### config.mk
export PLATFORM = ihp-sg13g2
export DESIGN_NAME = instruction_fetch_unit_flat
export DESIGN_NICKNAME = d
export VERILOG_FILES = /design/src/rtl/fetch_pkg.sv /design/src/rtl/instruction_fetch_unit_if.sv /design/src/rtl/fetch_buffer.sv /design/src/rtl/instruction_fetch_unit.sv /design/src/flat_wrapper.sv
export SDC_FILE = /design/constraint.sdc
export NUM_CORES = 1
export LEC_CHECK = 0
export ABC_AREA = 0
export BUFFER_PORTS_ARGS = -buffer_cell sg13g2_buf_2
export CORE_MARGIN = 20
export CORE_UTILIZATION = 30
export CTS_BUF_LIST = sg13g2_buf_16
export DETAILED_ROUTE_END_ITERATION = 6
export GPL_TIMING_DRIVEN = 0
export PLACE_DENSITY = 0.53
export SYNTH_ARGS = -nofsm -noshare
export SYNTH_HDL_FRONTEND = slang
export SYNTH_SLANG_ARGS = --single-unit
### constraint.sdc
create_clock -name CK_REF -period 1.2 [get_ports CK_REF]
set_input_delay 0.24 -clock CK_REF [delete_from_list [all_inputs] [get_ports CK_REF]]
set_output_delay 0.24 -clock CK_REF [all_outputs]
set_load 0.01 [all_outputs]
### src/rtl/fetch_pkg.sv
// Shared types and constants for the instruction fetch unit and its fetch buffer.
package fetch_pkg;

  localparam logic [31:0] NOP_INST = 32'h0000_0013;

  typedef enum logic {RUN, HALT} fetch_state_t;

  typedef struct packed {
    logic [31:0] inst;
    logic [15:0] pc;
  } fetch_entry_t;

endpackage

### src/rtl/instruction_fetch_unit_if.sv
// Instruction-memory and decode-side signals of the fetch unit, bundled in one interface.
interface instruction_fetch_unit_if;

  logic        IMEM_EN;
  logic [15:0] IMEM_ADDR;
  logic [31:0] IMEM_RDATA;
  logic        STALL;
  logic        REDIRECT_EN;
  logic [15:0] REDIRECT_PC;
  logic [31:0] INST_MEM_DATA_BUS;
  logic [15:0] INST_PC;
  logic        INST_VALID;
  logic        MISALIGNED_FAULT;

  modport master (
    output IMEM_EN, IMEM_ADDR, INST_MEM_DATA_BUS, INST_PC, INST_VALID, MISALIGNED_FAULT,
    input  IMEM_RDATA, STALL, REDIRECT_EN, REDIRECT_PC
  );

  modport slave (
    input  IMEM_EN, IMEM_ADDR, INST_MEM_DATA_BUS, INST_PC, INST_VALID, MISALIGNED_FAULT,
    output IMEM_RDATA, STALL, REDIRECT_EN, REDIRECT_PC
  );

endinterface

### src/rtl/fetch_buffer.sv
// Two-entry synchronous FIFO holding fetched {inst, pc} pairs; flush wins over push/pop.
module fetch_buffer
  import fetch_pkg::*;
(
  input  logic         clk_i,
  input  logic         rst_ni,
  input  logic         push_i,
  input  fetch_entry_t wdata_i,
  input  logic         pop_i,
  input  logic         flush_i,
  output logic [1:0]   count_o,
  output fetch_entry_t head_o
);

  fetch_entry_t mem_q [2];
  logic         wptr_q, wptr_d;
  logic         rptr_q, rptr_d;
  logic [1:0]   count_q, count_d;
  logic         do_push, do_pop;

  always_comb begin
    // A push into a full buffer is accepted only when a pop frees the head slot.
    do_push = push_i && ((count_q != 2'd2) || pop_i);
    do_pop  = pop_i && (count_q != 2'd0);
    wptr_d  = wptr_q;
    rptr_d  = rptr_q;
    count_d = count_q;
    if (flush_i) begin
      wptr_d  = 1'b0;
      rptr_d  = 1'b0;
      count_d = 2'd0;
    end else begin
      if (do_push) wptr_d = ~wptr_q;
      if (do_pop)  rptr_d = ~rptr_q;
      count_d = count_q + {1'b0, do_push} - {1'b0, do_pop};
    end
  end

  always_ff @(posedge clk_i) begin
    if (!rst_ni) begin
      wptr_q   <= 1'b0;
      rptr_q   <= 1'b0;
      count_q  <= 2'd0;
      mem_q[0] <= '0;
      mem_q[1] <= '0;
    end else begin
      wptr_q  <= wptr_d;
      rptr_q  <= rptr_d;
      count_q <= count_d;
      if (do_push && !flush_i) mem_q[wptr_q] <= wdata_i;
    end
  end

  assign count_o = count_q;
  assign head_o  = mem_q[rptr_q];

endmodule

### src/rtl/instruction_fetch_unit.sv
// Fetch unit: owns the PC, issues word reads, buffers responses and feeds decode,
// handling stalls, redirects and misaligned-target halts.
module instruction_fetch_unit
  import fetch_pkg::*;
#(
  parameter logic [15:0] RESET_VECTOR = 16'h0000
) (
  input logic                       CK_REF,
  input logic                       RST_N,
  instruction_fetch_unit_if.master  fetch_bus
);

  fetch_state_t state_q, state_d;
  logic [15:0]  fpc_q, fpc_d;
  logic [15:0]  issued_pc_q, issued_pc_d;
  logic [15:0]  last_pc_q, last_pc_d;
  logic         inflight_q, inflight_d;
  logic         fault_q, fault_d;

  logic [1:0]   buf_count;
  fetch_entry_t buf_head, push_entry;
  logic         push, pop, flush, issue, inst_valid;
  logic [2:0]   occ_after;

  always_comb begin
    inst_valid  = (state_q == RUN) && (buf_count != 2'd0);
    pop         = inst_valid && !fetch_bus.STALL;
    occ_after   = {1'b0, buf_count} + {2'b00, inflight_q} - {2'b00, pop};
    // Issue is gated by reset so the memory sees no strobe while RST_N is held low.
    issue       = RST_N && (state_q == RUN) && !fetch_bus.REDIRECT_EN && (occ_after <= 3'd1);
    state_d     = state_q;
    fpc_d       = fpc_q;
    fault_d     = fault_q;
    push        = 1'b0;
    flush       = 1'b0;
    push_entry  = '{inst: fetch_bus.IMEM_RDATA, pc: issued_pc_q};
    inflight_d  = issue;
    issued_pc_d = issue ? fpc_q : issued_pc_q;
    last_pc_d   = inst_valid ? buf_head.pc : last_pc_q;
    unique case (state_q)
      RUN: begin
        if (fetch_bus.REDIRECT_EN) begin
          flush = 1'b1;
          if (fetch_bus.REDIRECT_PC[1:0] != 2'b00) begin
            state_d = HALT;
            fault_d = 1'b1;
          end else begin
            fpc_d = fetch_bus.REDIRECT_PC;
          end
        end else begin
          push = inflight_q;
          if (issue) fpc_d = fpc_q + 16'd4;
        end
      end
      HALT: ;
    endcase
  end

  always_ff @(posedge CK_REF) begin
    if (!RST_N) begin
      state_q     <= RUN;
      fpc_q       <= RESET_VECTOR;
      issued_pc_q <= RESET_VECTOR;
      last_pc_q   <= 16'h0000;
      inflight_q  <= 1'b0;
      fault_q     <= 1'b0;
    end else begin
      state_q     <= state_d;
      fpc_q       <= fpc_d;
      issued_pc_q <= issued_pc_d;
      last_pc_q   <= last_pc_d;
      inflight_q  <= inflight_d;
      fault_q     <= fault_d;
    end
  end

  fetch_buffer u_fetch_buffer (
    .clk_i   (CK_REF),
    .rst_ni  (RST_N),
    .push_i  (push),
    .wdata_i (push_entry),
    .pop_i   (pop),
    .flush_i (flush),
    .count_o (buf_count),
    .head_o  (buf_head)
  );

  assign fetch_bus.IMEM_EN           = issue;
  assign fetch_bus.IMEM_ADDR         = fpc_q;
  assign fetch_bus.INST_VALID        = inst_valid;
  assign fetch_bus.INST_MEM_DATA_BUS = inst_valid ? buf_head.inst : NOP_INST;
  assign fetch_bus.INST_PC           = inst_valid ? buf_head.pc : last_pc_q;
  assign fetch_bus.MISALIGNED_FAULT  = fault_q;

endmodule

### src/flat_wrapper.sv
// flat-port wrapper written by rule: the top's interface ports become plain ports
module instruction_fetch_unit_flat import fetch_pkg::*;
#(
  parameter logic [15:0] RESET_VECTOR = 16'h0000
)
  (CK_REF, RST_N, fetch_bus_IMEM_EN, fetch_bus_IMEM_ADDR, fetch_bus_INST_MEM_DATA_BUS, fetch_bus_INST_PC, fetch_bus_INST_VALID, fetch_bus_MISALIGNED_FAULT, fetch_bus_IMEM_RDATA, fetch_bus_STALL, fetch_bus_REDIRECT_EN, fetch_bus_REDIRECT_PC);
  instruction_fetch_unit_if fetch_bus_i ();
  input logic CK_REF;
  input logic RST_N;
  output wire logic [$bits(fetch_bus_i.IMEM_EN)-1:0] fetch_bus_IMEM_EN;
  output wire logic [$bits(fetch_bus_i.IMEM_ADDR)-1:0] fetch_bus_IMEM_ADDR;
  output wire logic [$bits(fetch_bus_i.INST_MEM_DATA_BUS)-1:0] fetch_bus_INST_MEM_DATA_BUS;
  output wire logic [$bits(fetch_bus_i.INST_PC)-1:0] fetch_bus_INST_PC;
  output wire logic [$bits(fetch_bus_i.INST_VALID)-1:0] fetch_bus_INST_VALID;
  output wire logic [$bits(fetch_bus_i.MISALIGNED_FAULT)-1:0] fetch_bus_MISALIGNED_FAULT;
  input wire logic [$bits(fetch_bus_i.IMEM_RDATA)-1:0] fetch_bus_IMEM_RDATA;
  input wire logic [$bits(fetch_bus_i.STALL)-1:0] fetch_bus_STALL;
  input wire logic [$bits(fetch_bus_i.REDIRECT_EN)-1:0] fetch_bus_REDIRECT_EN;
  input wire logic [$bits(fetch_bus_i.REDIRECT_PC)-1:0] fetch_bus_REDIRECT_PC;
  assign fetch_bus_IMEM_EN = fetch_bus_i.IMEM_EN;
  assign fetch_bus_IMEM_ADDR = fetch_bus_i.IMEM_ADDR;
  assign fetch_bus_INST_MEM_DATA_BUS = fetch_bus_i.INST_MEM_DATA_BUS;
  assign fetch_bus_INST_PC = fetch_bus_i.INST_PC;
  assign fetch_bus_INST_VALID = fetch_bus_i.INST_VALID;
  assign fetch_bus_MISALIGNED_FAULT = fetch_bus_i.MISALIGNED_FAULT;
  assign fetch_bus_i.IMEM_RDATA = fetch_bus_IMEM_RDATA;
  assign fetch_bus_i.STALL = fetch_bus_STALL;
  assign fetch_bus_i.REDIRECT_EN = fetch_bus_REDIRECT_EN;
  assign fetch_bus_i.REDIRECT_PC = fetch_bus_REDIRECT_PC;
  instruction_fetch_unit #(.RESET_VECTOR(RESET_VECTOR)) u_core (.CK_REF(CK_REF), .RST_N(RST_N), .fetch_bus(fetch_bus_i));
endmodule
* Word level (Yosys, flattened, before mapping)
Memories as Yosys holds them, arrays and structs flattened. A register that Yosys moved wholly into a read port is not among the register bits.
Cells that the tools add are included.
** Storage, ports and cells
- Register bits after elaboration :: 55
- RAM bits :: 96
- Input port bits :: 52
- Output and inout port bits :: 67
- Logic and storage cells :: 62
- Memories kept :: 1
** Memory list
- u_core.u_fetch_buffer.mem_q :: words 2, bits a word 48, rd ports 1, clocked after memory_dff 1, write ports 2, RTL line fetch_buffer.sv:15 : fetch_entry_t mem_q [2];
** Operators by class
- $add $sub $neg :: 5
- $lt $le $gt $ge :: 1
- Equal/unequal tests :: 2
- Multiplexer cells :: 21
- Bitwise logic cells :: 4
- Reduce and logical (&&, ||, !) cells :: 19
** Operators with widths (number)
- $mux W16 :: 4
- $mux W48 :: 1
- $reduce_or A48 Y1 :: 1
- $mux W32 :: 1
- $add A16 B3 Y16 const B :: 1
- $mux W1 :: 15
- $logic_and A1 B1 Y1 :: 8
- $reduce_and A3 Y1 :: 2
- $reduce_bool A2 Y1 :: 3
- $ne A2 B2 Y1 const B :: 2
- $not A1 Y1 :: 4
- $add A2 B1 Y3 :: 1
- $le A3 B1 Y1 const B :: 1
- $logic_not A1 Y1 :: 3
- $sub A3 B1 Y3 :: 1
- $add A2 B1 Y2 :: 1
- $reduce_or A2 Y1 :: 1
- $sub A2 B1 Y2 :: 1
- $logic_or A1 B1 Y1 :: 1

* Logic depth before layout (Yosys ltp)
Gate-level depths: netlist (run 1).
- Depth in word-level cells :: 11
- Gate-level depth with buffers :: 9
- Gate-level depth less buffers :: 5

* By module
From an unflattened synthesis (run 1), not the netlist that was laid out.
** Unflattened totals
- Cells, all modules :: 702
- Area, all modules :: 14168.3 um^2
** By module, submodules not included
- fetch_buffer :: times used 1, cells each 397, area each 9209.9 um^2, seq. area each 4947.9 um^2
- instruction_fetch_unit :: times used 1, cells each 305, area each 4958.5 um^2, seq. area each 2498.4 um^2

* Worst setup path after synthesis (run 1)
OpenSTA, ideal clock, no wires.
- Path type :: reg-to-reg
- From :: register u_core.fpc_q[3] (netlist: u_core.fetch_bus.IMEM_ADDR[3])
- To :: register u_core.fpc_q[14] (netlist: u_core.fetch_bus.IMEM_ADDR[14])
- Arrival time :: 0.970 ns
- Data required time :: 1.074 ns
- Setup slack :: 0.104 ns
- Cell stages (with the launch flop) :: 9
- Clock period less this slack :: 1.096 ns
- Cells stage by stage :: dfrbpq_1 -> buf_2 -> and4_1 -> buf_4 -> and2_1 -> buf_2 -> nand3_1 -> a21o_1 -> a21oi_1
** Between the ends
- Word-level cells in the longest chain between the ends :: 3
** Ends and longest elaborated chain
- from (decl) :: RTL line instruction_fetch_unit.sv:14 : logic [15:0] fpc_q, fpc_d;
- from (signal assigned) :: RTL line instruction_fetch_unit.sv:69 : fpc_q <= fpc_d;
- $add A16 B3 Y16 :: RTL line instruction_fetch_unit.sv:52 : if (issue) fpc_d = fpc_q + 16'd4;
- $mux W16 :: RTL line instruction_fetch_unit.sv:52
- $mux W16 :: RTL line instruction_fetch_unit.sv:42 : if (fetch_bus.REDIRECT_EN) begin
No other way between the ends. The select of a mux whose other input is x is not followed.
A chain may end at the register's enable or synchronous reset.

==> impl_results.md, run 1 <==
- Run status: finished with violations
- Failing checks: max-fanout violations, negative setup slack
- Global route overflow: 0
- Metal3 Routed Length: approximately 15,000 microns
- I/O pin total: about 120
- Core Util, Final: 49.7%
- Metal4 wire length: between 500 and 600 microns
- Place WS: -0.679 ns
- Initial antenna violation count: 0
- Max-fanout violation count: 1
- Worst Setup Path Type: register to register
- Design area: 21,300 sq um
- Die footprint: between 60,000 and 70,000 sq um
- Max VDD drop: 19.4 mV
- Vias in the first global route: 7,006
- CP Launch Type: register
- Share of cells above drive strength 1: 30.1%
- First-pass GRT wire length: about 50,000 microns
- Fmax: approximately 0.68 GHz
- Clock tree buffer depth: 3
- Detailed Place HPWL: 23,800 microns
- First drt pass iteration count: 4
- Synth Area per Inst: around 17 sq um
- Synth top cells by count: 152 x dfrbpq_1, 104 x inv_1, 102 x a22oi_1, 86 x a21oi_1, 55 x o21ai_1
- Worst path cell trace: buf_4, buf_2, nor2_2, nand4_1, buf_2, buf_1, nor2_2, buf_2, buf_8, buf_16, buf_8, buf_16, a22oi_1, inv_1
- Post-synthesis cell type count: 31
- Root Driver: buf_16
- RSZ-0062 raised after global routing: yes
- Initial cell density of the core: 30.9%
- Max incr delay on CP: approximately 0.19 ns
- Detailed-routing wirelength on Metal2: approximately 18,000 microns
- Min-Delay Path Class: input port to register
- CP delay by family, top: buffers and inverters
- Pwr Density: ~750 nW/um^2
- Final Cycle Share: 123%
- Die X: ~250 microns
- Critical Path AT: 1.65 ns
- Antenna diode count: 0
- Setup Skew: roughly 0.029 ns
- Top-count cell post-synth: dfrbpq_1
- Final hold vios: 0
- Num CTS Buffers: 49
- P&R area growth vs syn: 60.8%
- Global placement routability congestion: between 0.5 and 0.6
- Clock Pin Slew Worst Setup and Hold Paths: roughly 0.02 ns
- Final ANT Viol Nets: 0
- Drt drc: 0
- Routed Wire Length: 33,800 microns
- Largest net degree at the start of global routing: 17
- Critical path buffers and inverters: 10
- Leakage: ~1600 nW
- Die height: 250 microns
- Row count: between 50 and 60
- WP data required: 1.38 ns
- IO Port Bufs: about 120
- Post-Syn Instances: 790
- Top post-synthesis cells by area: dfrbpq_1 56%, a22oi_1 8.4%, a21oi_1 5.9%
- Tightest Pin Transition: 0.273 ns
- Number of vias per cell: 5.33
- Pins Over Slew Limit: 0
- FF+latch count, synth: 152
- Drt initial violations: 211
- Post-synth top area share: a little under three fifths
- Final Worst Setup Slack: -0.275 ns
- Max-Cap Viols: 0
- # Taps: 0
- Cell taking the most area after synthesis: dfrbpq_1
- GRT Util Overall: between 7 and 8%
- Cell mode on critical path: buf_2
- Syn. warnings: 1
- CTS sink count: approximately 150
- Seq/Total Area, Yosys: 56.3%
- Placed cell area: 15,800 sq um
- Worst-Skew Late Latency: 0.30 ns
- Final setup violation count: 176
- Worst path slowest cell: dfrbpq_2
- Fin crit period: 1.48 ns
- Cts hold-fix bufs: 0
- Predominant post-synthesis flop cell: dfrbpq_1
- Max FO, Critical Path: 8
- CTS tree: done
- DR vias: 6,697
- Core area: around 43,000 sq um
- Critical Path Sink Type: register
- H-tree Lvls: 5
- Mapped Area: approximately 13,000 sq um
- Fin nets: 1,302
- Slew headroom: 89.1%
- DR WL/cell: 26.9 microns
-- report_power, final --
part | internal (mW) | total, mW | switching, mW
clock network | 5.93 | 8.07 | 2.14
registers | 6.96 | 7.00 | 0.0378
logic | 0.436 | 0.823 | 0.386
total | 13.3 | 15.9 | 2.56
-- path summary, 6_finish.rpt --
check / cells after the start / start / end / slack (ns)
max: 14 / u_core.state_q$_SDFF_PN0_ / u_core.u_fetch_buffer.mem_q[0][35]$_SDFFCE_PN0P_ / -0.28
min: 3 / fetch_bus_IMEM_RDATA[16] / u_core.u_fetch_buffer.mem_q[1][32]$_SDFFCE_PN0P_ / 0.12
max reg2reg: 14 / u_core.state_q$_SDFF_PN0_ / u_core.u_fetch_buffer.mem_q[0][35]$_SDFFCE_PN0P_ / -0.28
min reg2reg: 1 / u_core.fetch_bus.IMEM_ADDR[0]$_SDFFE_PN0P_ / u_core.fetch_bus.IMEM_ADDR[0]$_SDFFE_PN0P_ / 0.30
-- worst register-to-register path, delay by kind of cell (launching register included) --
family                 cells  stage delay, ns
buffers and inverters     10            0.81
and+or+nand+nor            3            0.32
DFF                        1            0.19
AOI/OAI and AO/OA          1            0.07
-- state kept, by name (all words and copies together) (netlist names), named ones only --
register                           cells
u_core.u_fetch_buffer.mem_q           96
u_core.fetch_bus.IMEM_ADDR            16
u_core.issued_pc_q                    16
u_core.last_pc_q                      16
u_core.u_fetch_buffer.count_o          2
u_core.fetch_bus.MISALIGNED_FAULT      1
u_core.inflight_q                      1
u_core.state_q                         1
u_core.u_fetch_buffer.rptr_q           1
u_core.u_fetch_buffer.wptr_q           1
-- final cells by class --
class,instances,area (sq um)
sequential,152,7450
fill,2376,21500
buffer,62,1330
multi-input combinational,465,4660
inverter,104,579
timing repair buffer,264,3880
clock inverter,8,43.5
tie,152,1100
clock buffer,49,2220
-- stage by stage --
stage               hold slack (ns)  setup TNS (ns)  cells  power (mW)
floorplan                     0.289               0    941        7.33
global placement              0.289           -7.40   1056        7.51
detailed placement            0.288          -72.31   1110        7.55
CTS                          0.0957          -34.00   1237        15.9
global route                 0.0336          -33.33   1256        16.3
finish                        0.123          -27.27   1256        15.9
-- layer usage --
metal   up-vias  GRT usage, %  share of wire [%]
Metal1     3564             -                  -
Metal2     3033          17.6                 54
Metal3       97          11.2                 44
Metal4        3             0                1.7
Metal5        -             0              0.062
-- what timing repair did --
action / CTS / global route
pin swaps: 79 / 110
gates cloned: 0 / 0
endpoints found under the setup margin: 193 / 177
setup buffers: 80 / 32
resized for setup: 245 / 106
-- kinds of logic after synthesis --
group	count (synthesis)	synth area share [%]
flip-flops	152	56.3
other	1	0.0549
AND/OR/NAND/NOR	212	14.1
buffers and inverters	172	10.4
XOR/XNOR	3	0.329
AO/OA/AOI/OAI	250	18.8
-- cells in the final DEF (no fill, tap or decap), types with 3 or more instances in the layout --
cell type and count:
a21o_1 3, a21oi_1 69, a21oi_2 19, a22oi_1 102, and2_1 26, and4_1 5
buf_1 82, buf_16 92, buf_2 135, buf_4 12, buf_8 54, dfrbpq_1 148
dfrbpq_2 4, inv_1 111, nand2_1 19, nand2_2 21, nand2b_1 7, nand3_1 4
nand4_1 4, nor2_1 20, nor2_2 34, nor2b_1 46, nor3_1 6, o21ai_1 55
or2_1 9, tiehi 152, xnor2_1 3
Note: power is estimated with default switching activity, not from simulation.
==> run 2: changes to the inputs <==
--- a/config.mk
+++ b/config.mk
@@ -13,6 +13,7 @@
 export DETAILED_ROUTE_END_ITERATION = 6
 export GPL_TIMING_DRIVEN = 0
 export PLACE_DENSITY = 0.53
+export RECOVER_POWER = 50
 export SYNTH_ARGS = -nofsm -noshare
 export SYNTH_HDL_FRONTEND = slang
 export SYNTH_SLANG_ARGS = --single-unit
==> run 2 against run 1 <==
Net effect:
- the run still ends with max-fanout violations, negative setup slack unresolved
- sequential share of layout area about the same
- routed wire length is essentially flat
- non-clock buffer count is the same
- hold slack about the same
- worst setup slack got worse by 0.0011 ns
- critical path depth is the same
- fmax about the same
- critical path type unchanged
- critical endpoint unchanged
- largest cell class unchanged
==> impl_results.md, run 2 (synthesis results as in run 1) <==
- RSZ-0062 raised after global routing: yes (unchanged)
- Finished Layout Cells: 1,256 (unchanged)
- Tightest Pin Transition: 0.272 ns (was 0.273 ns)
- Antenna diode count: 0 (unchanged)
- Critical Path AT: 1.65 ns (about the same)
- Worst Setup Path Type: register to register (unchanged)
- Share of cells above drive strength 1: 29.0% (was 30.1%)
- Placed cell area: 15,800 sq um (unchanged)
- Final Cycle Share: 123% (about the same)
- GRT Util Overall: 7.03% (unchanged)
- Reg with most FFs: u_core.u_fetch_buffer.mem_q (unchanged)
- CTS sink count: 152 (unchanged)
- Pwr Density: 748 nW/um^2 (was 747 nW/um^2)
- Place WS: -0.679 ns (unchanged)
- Die X: 250 microns (unchanged)
- Largest net degree at the start of global routing: 17 (unchanged)
- Detailed Place HPWL: 23,800 microns (unchanged)
- CTS tree: done (unchanged)
- Failing checks: max-fanout violations, negative setup slack (unchanged)
- Worst path cell trace: buf_4, buf_2, nor2_2, nand4_1, buf_2, buf_1, nor2_2, buf_2, buf_8, buf_16, buf_8, buf_16, a22oi_1, inv_1 (unchanged)
- Core Util, Final: 49.6% (was 49.7%)
- WHS: 0.122 ns (was 0.123 ns)
- Switch Pwr: 2.57 mW (was 2.56 mW)
- Comb power frac: 5.2% (about the same)
- Int Power: 13.3 mW (about the same)
- Routed Wire Length: 33,800 microns (about the same)
- Row count: 54 (unchanged)
- Core area: 42,800 sq um (unchanged)
- Max-Cap Viols: 0 (unchanged)
- Critical Path Sink Type: register (unchanged)
- Setup Skew: 0.0283 ns (was 0.0286 ns)
- Final setup violation count: 176 (unchanged)
- First-pass GRT wire length: 49,700 microns (unchanged)
- Fin nets: 1,302 (unchanged)
- Max FO, Critical Path: 8 (unchanged)
- WP data required: 1.38 ns (about the same)
- CP Launch Type: register (unchanged)
- Worst path slowest cell: dfrbpq_2 (unchanged)
- Max reg flops: 96 (unchanged)
- First drt pass iteration count: 4 (unchanged)
- Slew headroom: 89.2% (was 89.1%)
- Max VDD drop: 19.3 mV (was 19.4 mV)
- Global placement routability congestion: 0.512 (unchanged)
- Vias in the first global route: 7,006 (unchanged)
- Run status: finished with violations (unchanged)
- Drt drc: 0 (unchanged)
- H-tree Lvls: 5 (unchanged)
- Final Power: 15.9 mW (about the same)
- Max incr delay on CP: 0.19 ns (about the same)
- Cell mode on critical path: buf_2 (unchanged)
- Commonest non-fill, non-tap cell in the layout: tiehi (unchanged)
- Initial antenna violation count: 0 (unchanged)
- Critical path buffers and inverters: 10 (unchanged)
- DR vias: 6,688 (was 6,697)
- Clock Pin Slew Worst Setup and Hold Paths: 0.02 ns (about the same)
- Final hold vios: 0 (unchanged)
- Die height: 250 microns (unchanged)
- Worst-Skew Late Latency: 0.30 ns (about the same)
- I/O pin total: 119 (unchanged)
- Final ANT Viol Nets: 0 (unchanged)
- # Taps: 0 (unchanged)
- Initial cell density of the core: 30.9% (unchanged)
- Clock tree buffer depth: 3 (unchanged)
- Min-Delay Path Class: input port to register (unchanged)
- Number of vias per cell: 5.32 (was 5.33)
- Setup TNS Final: -27.48 ns (was -27.27 ns)
- Max-fanout violation count: 1 (unchanged)
- Die footprint: 62,500 sq um (unchanged)
- Seq pwr share: 44.1% (about the same)
- Cts hold-fix bufs: 0 (unchanged)
- Design area: 21,300 sq um (about the same)
- Num CTS Buffers: 49 (unchanged)
- Fmax: 0.677 GHz (was 0.678 GHz)
- Most frequent cells in the layout: 152 x tiehi, 148 x dfrbpq_1, 121 x buf_2, 111 x inv_1, 102 x a22oi_1 (was 152 x tiehi, 148 x dfrbpq_1, 135 x buf_2, 111 x inv_1, 102 x a22oi_1)
- Fin crit period: 1.48 ns (about the same)
- Clock power share: 50.8% (about the same)
- Switching Fraction: 16.2% (was 16.1%)
- P&R area growth vs syn: 60.7% (was 60.8%)
- Root Driver: buf_16 (unchanged)
- IO Port Bufs: 115 (unchanged)
- Pins Over Slew Limit: 0 (unchanged)
- Leakage: 1560 nW (about the same)
- Global route overflow: 0 (unchanged)
- CP delay by family, top: buffers and inverters (unchanged)
- DR WL/cell: 26.9 microns (about the same)
- Final Worst Setup Slack: -0.276 ns (was -0.275 ns)
- Drt initial violations: 229 (was 211)
- # placed instances: 1,110 (unchanged)
==> run 2: tightest hold or removal path, cell delays in order <==
cell,delay (ns)
buf_2,0.06
a22oi_1,0.06
inv_1,0.03
==> run 2: power by group through the flow <==
stage | registers, mW | clock network (mW) | logic, mW
2_1_floorplan | 7.04 | 0 | 0.296
3_3_place_gp | 7.04 | 0 | 0.470
3_5_place_dp | 7.04 | 0 | 0.507
4_1_cts | 7.00 | 8.13 | 0.721
5_1_grt | 7.00 | 8.39 | 0.883
6_report | 7.00 | 8.07 | 0.819
==> run 2: final timing paths <==
path	startpoint	endpoint	slack, ns	cells after the start
worst max register to register	u_core.state_q$_SDFF_PN0_	u_core.u_fetch_buffer.mem_q[0][35]$_SDFFCE_PN0P_	-0.28	14
worst max-delay path	u_core.state_q$_SDFF_PN0_	u_core.u_fetch_buffer.mem_q[0][35]$_SDFFCE_PN0P_	-0.28	14
worst min register to register	u_core.fetch_bus.IMEM_ADDR[0]$_SDFFE_PN0P_	u_core.fetch_bus.IMEM_ADDR[0]$_SDFFE_PN0P_	0.30	1
worst min-delay path	fetch_bus_IMEM_RDATA[16]	u_core.u_fetch_buffer.mem_q[1][32]$_SDFFCE_PN0P_	0.12	3
==> run 2: final cells by class <==
| class | count | area, sq um |
|---|---|---|
| Timing Repair Buffer | 264 | 3860 |
| Inverter | 104 | 579 |
| Buffer | 62 | 1330 |
| Fill cell | 2385 | 21600 |
| Clock buffer | 49 | 2220 |
| Sequential cell | 152 | 7450 |
| Clock inverter | 8 | 43.5 |
| Tie cell | 152 | 1100 |
| Multi-Input combinational cell | 465 | 4660 |
==> run 2: per-layer routing <==
layer	routed length (microns)	vias to the layer above	global-route usage, %	part of all wire (%)
Metal1	-	3566	-	-
Metal2	18600	3038	17.6	55
Metal3	14800	84	11.2	44
Metal4	421	0	0	1.2
Metal5	0	-	0	0
==> run 2: repair_timing <==
action | CTS | global route
setup endpoints to repair | 193 | 177
gates resized for setup | 245 | 106
endpoints found under the hold margin | 0 | 0
setup buffers | 80 | 32
pin swaps | 79 | 110
==> run 3: changes to the inputs <==
--- a/config.mk
+++ b/config.mk
@@ -8,11 +8,11 @@
 export ABC_AREA = 0
 export BUFFER_PORTS_ARGS = -buffer_cell sg13g2_buf_2
 export CORE_MARGIN = 20
-export CORE_UTILIZATION = 30
+export CORE_UTILIZATION = 57
 export CTS_BUF_LIST = sg13g2_buf_16
 export DETAILED_ROUTE_END_ITERATION = 6
 export GPL_TIMING_DRIVEN = 0
-export PLACE_DENSITY = 0.53
+export PLACE_DENSITY = 0.87
 export RECOVER_POWER = 50
 export SYNTH_ARGS = -nofsm -noshare
 export SYNTH_HDL_FRONTEND = slang
==> run 3 against run 2 <==
Net effect:
- the run still ends with max-fanout violations, negative setup slack unresolved
- fmax is 12% lower
- sequential cell count stayed put
- clock skew is 0.021 ns lower
- clock power is 5.8% higher
- via count is 47% higher
- non-clock buffer count is 20 higher
- critical path type unchanged
==> impl_results.md, run 3 (synthesis results as in run 1) <==
- Leakage: 366 nW (was 1560 nW)
- Num CTS Buffers: 49 (unchanged)
- Initial antenna violation count: 0 (unchanged)
- Cts hold-fix bufs: 0 (unchanged)
- Max VDD drop: 8.14 mV (was 19.3 mV)
- Core Util, Final: 96.7% (was 49.6%)
- Hold path startpoint: fetch_bus_IMEM_RDATA[6] (was fetch_bus_IMEM_RDATA[16])
- I/O pin total: 119 (unchanged)
- Global route overflow: 0 (unchanged)
- Commonest non-fill, non-tap cell in the layout: tiehi (unchanged)
- Die footprint: 37,000 sq um (was 62,500 sq um)
- Cell mode on critical path: buf_16 (was buf_2)
- Vias in the first global route: 8,498 (was 7,006)
- Worst hold endpoint: u_core.u_fetch_buffer.mem_q[1][22]$_SDFFCE_PN0P_ (was u_core.u_fetch_buffer.mem_q[1][32]$_SDFFCE_PN0P_)
- CP delay by family, top: buffers and inverters (unchanged)
- Fin nets: 1,322 (was 1,302)
- Worst path cell trace: buf_1, nor2_2, buf_1, nand4_1, buf_4, buf_8, nor2_2, buf_8, buf_16, buf_16, buf_16, a22oi_1, inv_1 (was buf_4, buf_2, nor2_2, nand4_1, buf_2, buf_1, nor2_2, buf_2, buf_8, buf_16, buf_8, buf_16, a22oi_1, inv_1)
- CTS sink count: 152 (unchanged)
- Final Power: 16.5 mW (was 15.9 mW)
- Global placement routability congestion: 0.547 (was 0.512)
- Clock tree buffer depth: 3 (unchanged)
- Worst path slowest cell: dfrbpq_2 (unchanged)
- Initial cell density of the core: 59.0% (was 30.9%)
- Reg2Reg Launch Point: u_core.state_q$_SDFF_PN0_ (unchanged)
- Critical Path Sink Type: register (unchanged)
- Max-Cap Viols: 0 (unchanged)
- Max incr delay on CP: 0.20 ns (was 0.19 ns)
- Pins Over Slew Limit: 0 (unchanged)
- Setup TNS Final: -57.80 ns (was -27.48 ns)
- RSZ-0062 raised after global routing: yes (unchanged)
- Final hold vios: 0 (unchanged)
- DR vias: 9,809 (was 6,688)
- Failing checks: max-fanout violations, negative setup slack (unchanged)
- Clock Pin Slew Worst Setup and Hold Paths: 0.02 ns (about the same)
- Max FO, Critical Path: 8 (unchanged)
- Min-Delay Path Class: input port to register (unchanged)
- DR WL/cell: 47.9 microns (was 26.9 microns)
- Pwr Density: 761 nW/um^2 (was 748 nW/um^2)
- Final Cycle Share: 139% (was 123%)
- FF-to-FF path depth: 13 (was 14)
- Drt drc: 0 (unchanged)
- Hold Path Depth: 3 (unchanged)
- CP Launch Type: register (unchanged)
- Antenna diode count: 0 (unchanged)
- Critical path buffers and inverters: 9 (was 10)
- Routed Wire Length: 61,200 microns (was 33,800 microns)
- Most frequent cells in the layout: 152 x tiehi, 148 x dfrbpq_1, 137 x buf_2, 110 x inv_1, 102 x a22oi_1 (was 152 x tiehi, 148 x dfrbpq_1, 121 x buf_2, 111 x inv_1, 102 x a22oi_1)
- CTS tree: done (unchanged)
- Worst-Skew Late Latency: 0.30 ns (about the same)
- Fin crit period: 1.67 ns (was 1.48 ns)
- Core area: 22,400 sq um (was 42,800 sq um)
- Tightest Pin Transition: 0.287 ns (was 0.272 ns)
- IO Port Bufs: 115 (unchanged)
- # Taps: 0 (unchanged)
- First-pass GRT wire length: 72,100 microns (was 49,700 microns)
- Max-fanout violation count: 1 (unchanged)
- Fillers: 264 (was 2,385)
- Max reg flops: 96 (unchanged)
- Run status: finished with violations (unchanged)
- P&R area growth vs syn: 63.9% (was 60.7%)
- Setup Skew: 0.00774 ns (was 0.0283 ns)
- Number of vias per cell: 7.69 (was 5.32)
- H-tree Lvls: 5 (unchanged)
- Fmax: 0.599 GHz (was 0.677 GHz)
- Share of cells above drive strength 1: 31.9% (was 29.0%)
- RR Endpoint: u_core.u_fetch_buffer.mem_q[0][36]$_SDFFCE_PN0P_ (was u_core.u_fetch_buffer.mem_q[0][35]$_SDFFCE_PN0P_)
- Root Driver: buf_16 (unchanged)
- Drt initial violations: 2,078 (was 229)
- Critical Path AT: 1.83 ns (was 1.65 ns)
- Final Worst Setup Slack: -0.469 ns (was -0.276 ns)
- WP data required: 1.36 ns (was 1.38 ns)
- Final setup violation count: 182 (was 176)
- Final ANT Viol Nets: 0 (unchanged)
- Die height: 192 microns (was 250 microns)
- R2R setup slack: -0.47 ns (was -0.28 ns)
- Reg with most FFs: u_core.u_fetch_buffer.mem_q (unchanged)
- First drt pass iteration count: 5 (was 4)
- Detailed Place HPWL: 22,000 microns (was 23,800 microns)
- Worst Setup Path Type: register to register (unchanged)
- Row count: 39 (was 54)
- Slew headroom: 88.5% (was 89.2%)
- GRT Util Overall: 18.1% (was 7.03%)
- Largest net degree at the start of global routing: 17 (unchanged)
- Die X: 192 microns (was 250 microns)
==> run 3: cell count changes in the layout (fill, tap and decap cells not counted), moves of 5 or more <==
cell     change
a21oi_1     -16
a21oi_2     +16
buf_2       +16
nor2b_1     -10
nor2b_2     +10
buf_8        -7
buf_16       +6
buf_1        +5
==> run 3: through the flow <==
stage | hold WS (ns) | setup WS [ns] | instance area (sq um) | instances
after floorplan | 0.289 | 0.104 | 14300 | 941
after global placement | 0.286 | -0.126 | 15400 | 1056
after detailed placement | 0.294 | -0.601 | 15800 | 1110
after CTS | 0.115 | -0.306 | 20600 | 1241
after global routing | 0.130 | -0.521 | 21700 | 1276
final | 0.158 | -0.469 | 21700 | 1276
==> run 3: what timing repair did <==
item	in CTS	in global routing
resized for setup	263	137
cloned	0	0
setup endpoints to repair	189	185
setup buffers	94	54
pin swaps	132	80
==> run 3: power breakdown <==
part	total (mW)	internal, mW	switching (mW)
sequential	7.01	6.96	0.0550
clock	8.54	5.94	2.60
combinational	0.955	0.421	0.534
==> run 3: worst reg2reg max path: cells and delay by family, from the launching register on <==
| family | cells | stage delay (ns) |
|---|---|---|
| buffers and inverters | 9 | 0.86 |
| DFF | 1 | 0.20 |
| and+or+nand+nor | 3 | 0.37 |
| AOI/OAI and AO/OA | 1 | 0.12 |
==> run 3: worst max-delay path by stage <==
| stage | start | to | depth (start not counted) |
|---|---|---|---|
| CTS | u_core.u_fetch_buffer.count_o[0]$_SDFF_PP0_ | fetch_bus_INST_MEM_DATA_BUS[30] | 10 |
| global route | u_core.state_q$_SDFF_PN0_ | u_core.u_fetch_buffer.mem_q[0][36]$_SDFFCE_PN0P_ | 13 |
| floorplan | u_core.fetch_bus.IMEM_ADDR[3]$_SDFFE_PN0P_ | u_core.fetch_bus.IMEM_ADDR[14]$_SDFFE_PN0P_ | 8 |
| detailed placement | u_core.state_q$_SDFF_PN0_ | u_core.u_fetch_buffer.mem_q[0][42]$_SDFFCE_PN0P_ | 11 |
| finish | u_core.state_q$_SDFF_PN0_ | u_core.u_fetch_buffer.mem_q[0][36]$_SDFFCE_PN0P_ | 13 |
| global placement | u_core.u_fetch_buffer.count_o[0]$_SDFF_PP0_ | fetch_bus_INST_MEM_DATA_BUS[30] | 8 |
==> run 3: final cells by class <==
class | count | area [sq um] | area share (%)
timing repair buffer | 290 | 4190 | 19.3
clock inverter | 8 | 43.5 | 0.201
multi-input combinational | 465 | 4790 | 22.1
sequential | 152 | 7450 | 34.4
buffer | 56 | 1290 | 5.95
clock buffer | 49 | 2220 | 10.2
tie | 152 | 1100 | 5.09
inverter | 104 | 597 | 2.75
==> run 3: routing by layer <==
layer	share of wire [%]	wire length (microns)	up-vias	GRT usage [%]
Metal2	40	24300	4632	46.8
Metal3	37	22600	1471	23.6
Metal1	-	-	3597	-
Metal4	22	13500	109	5.34
Metal5	1.2	705	-	0.00955
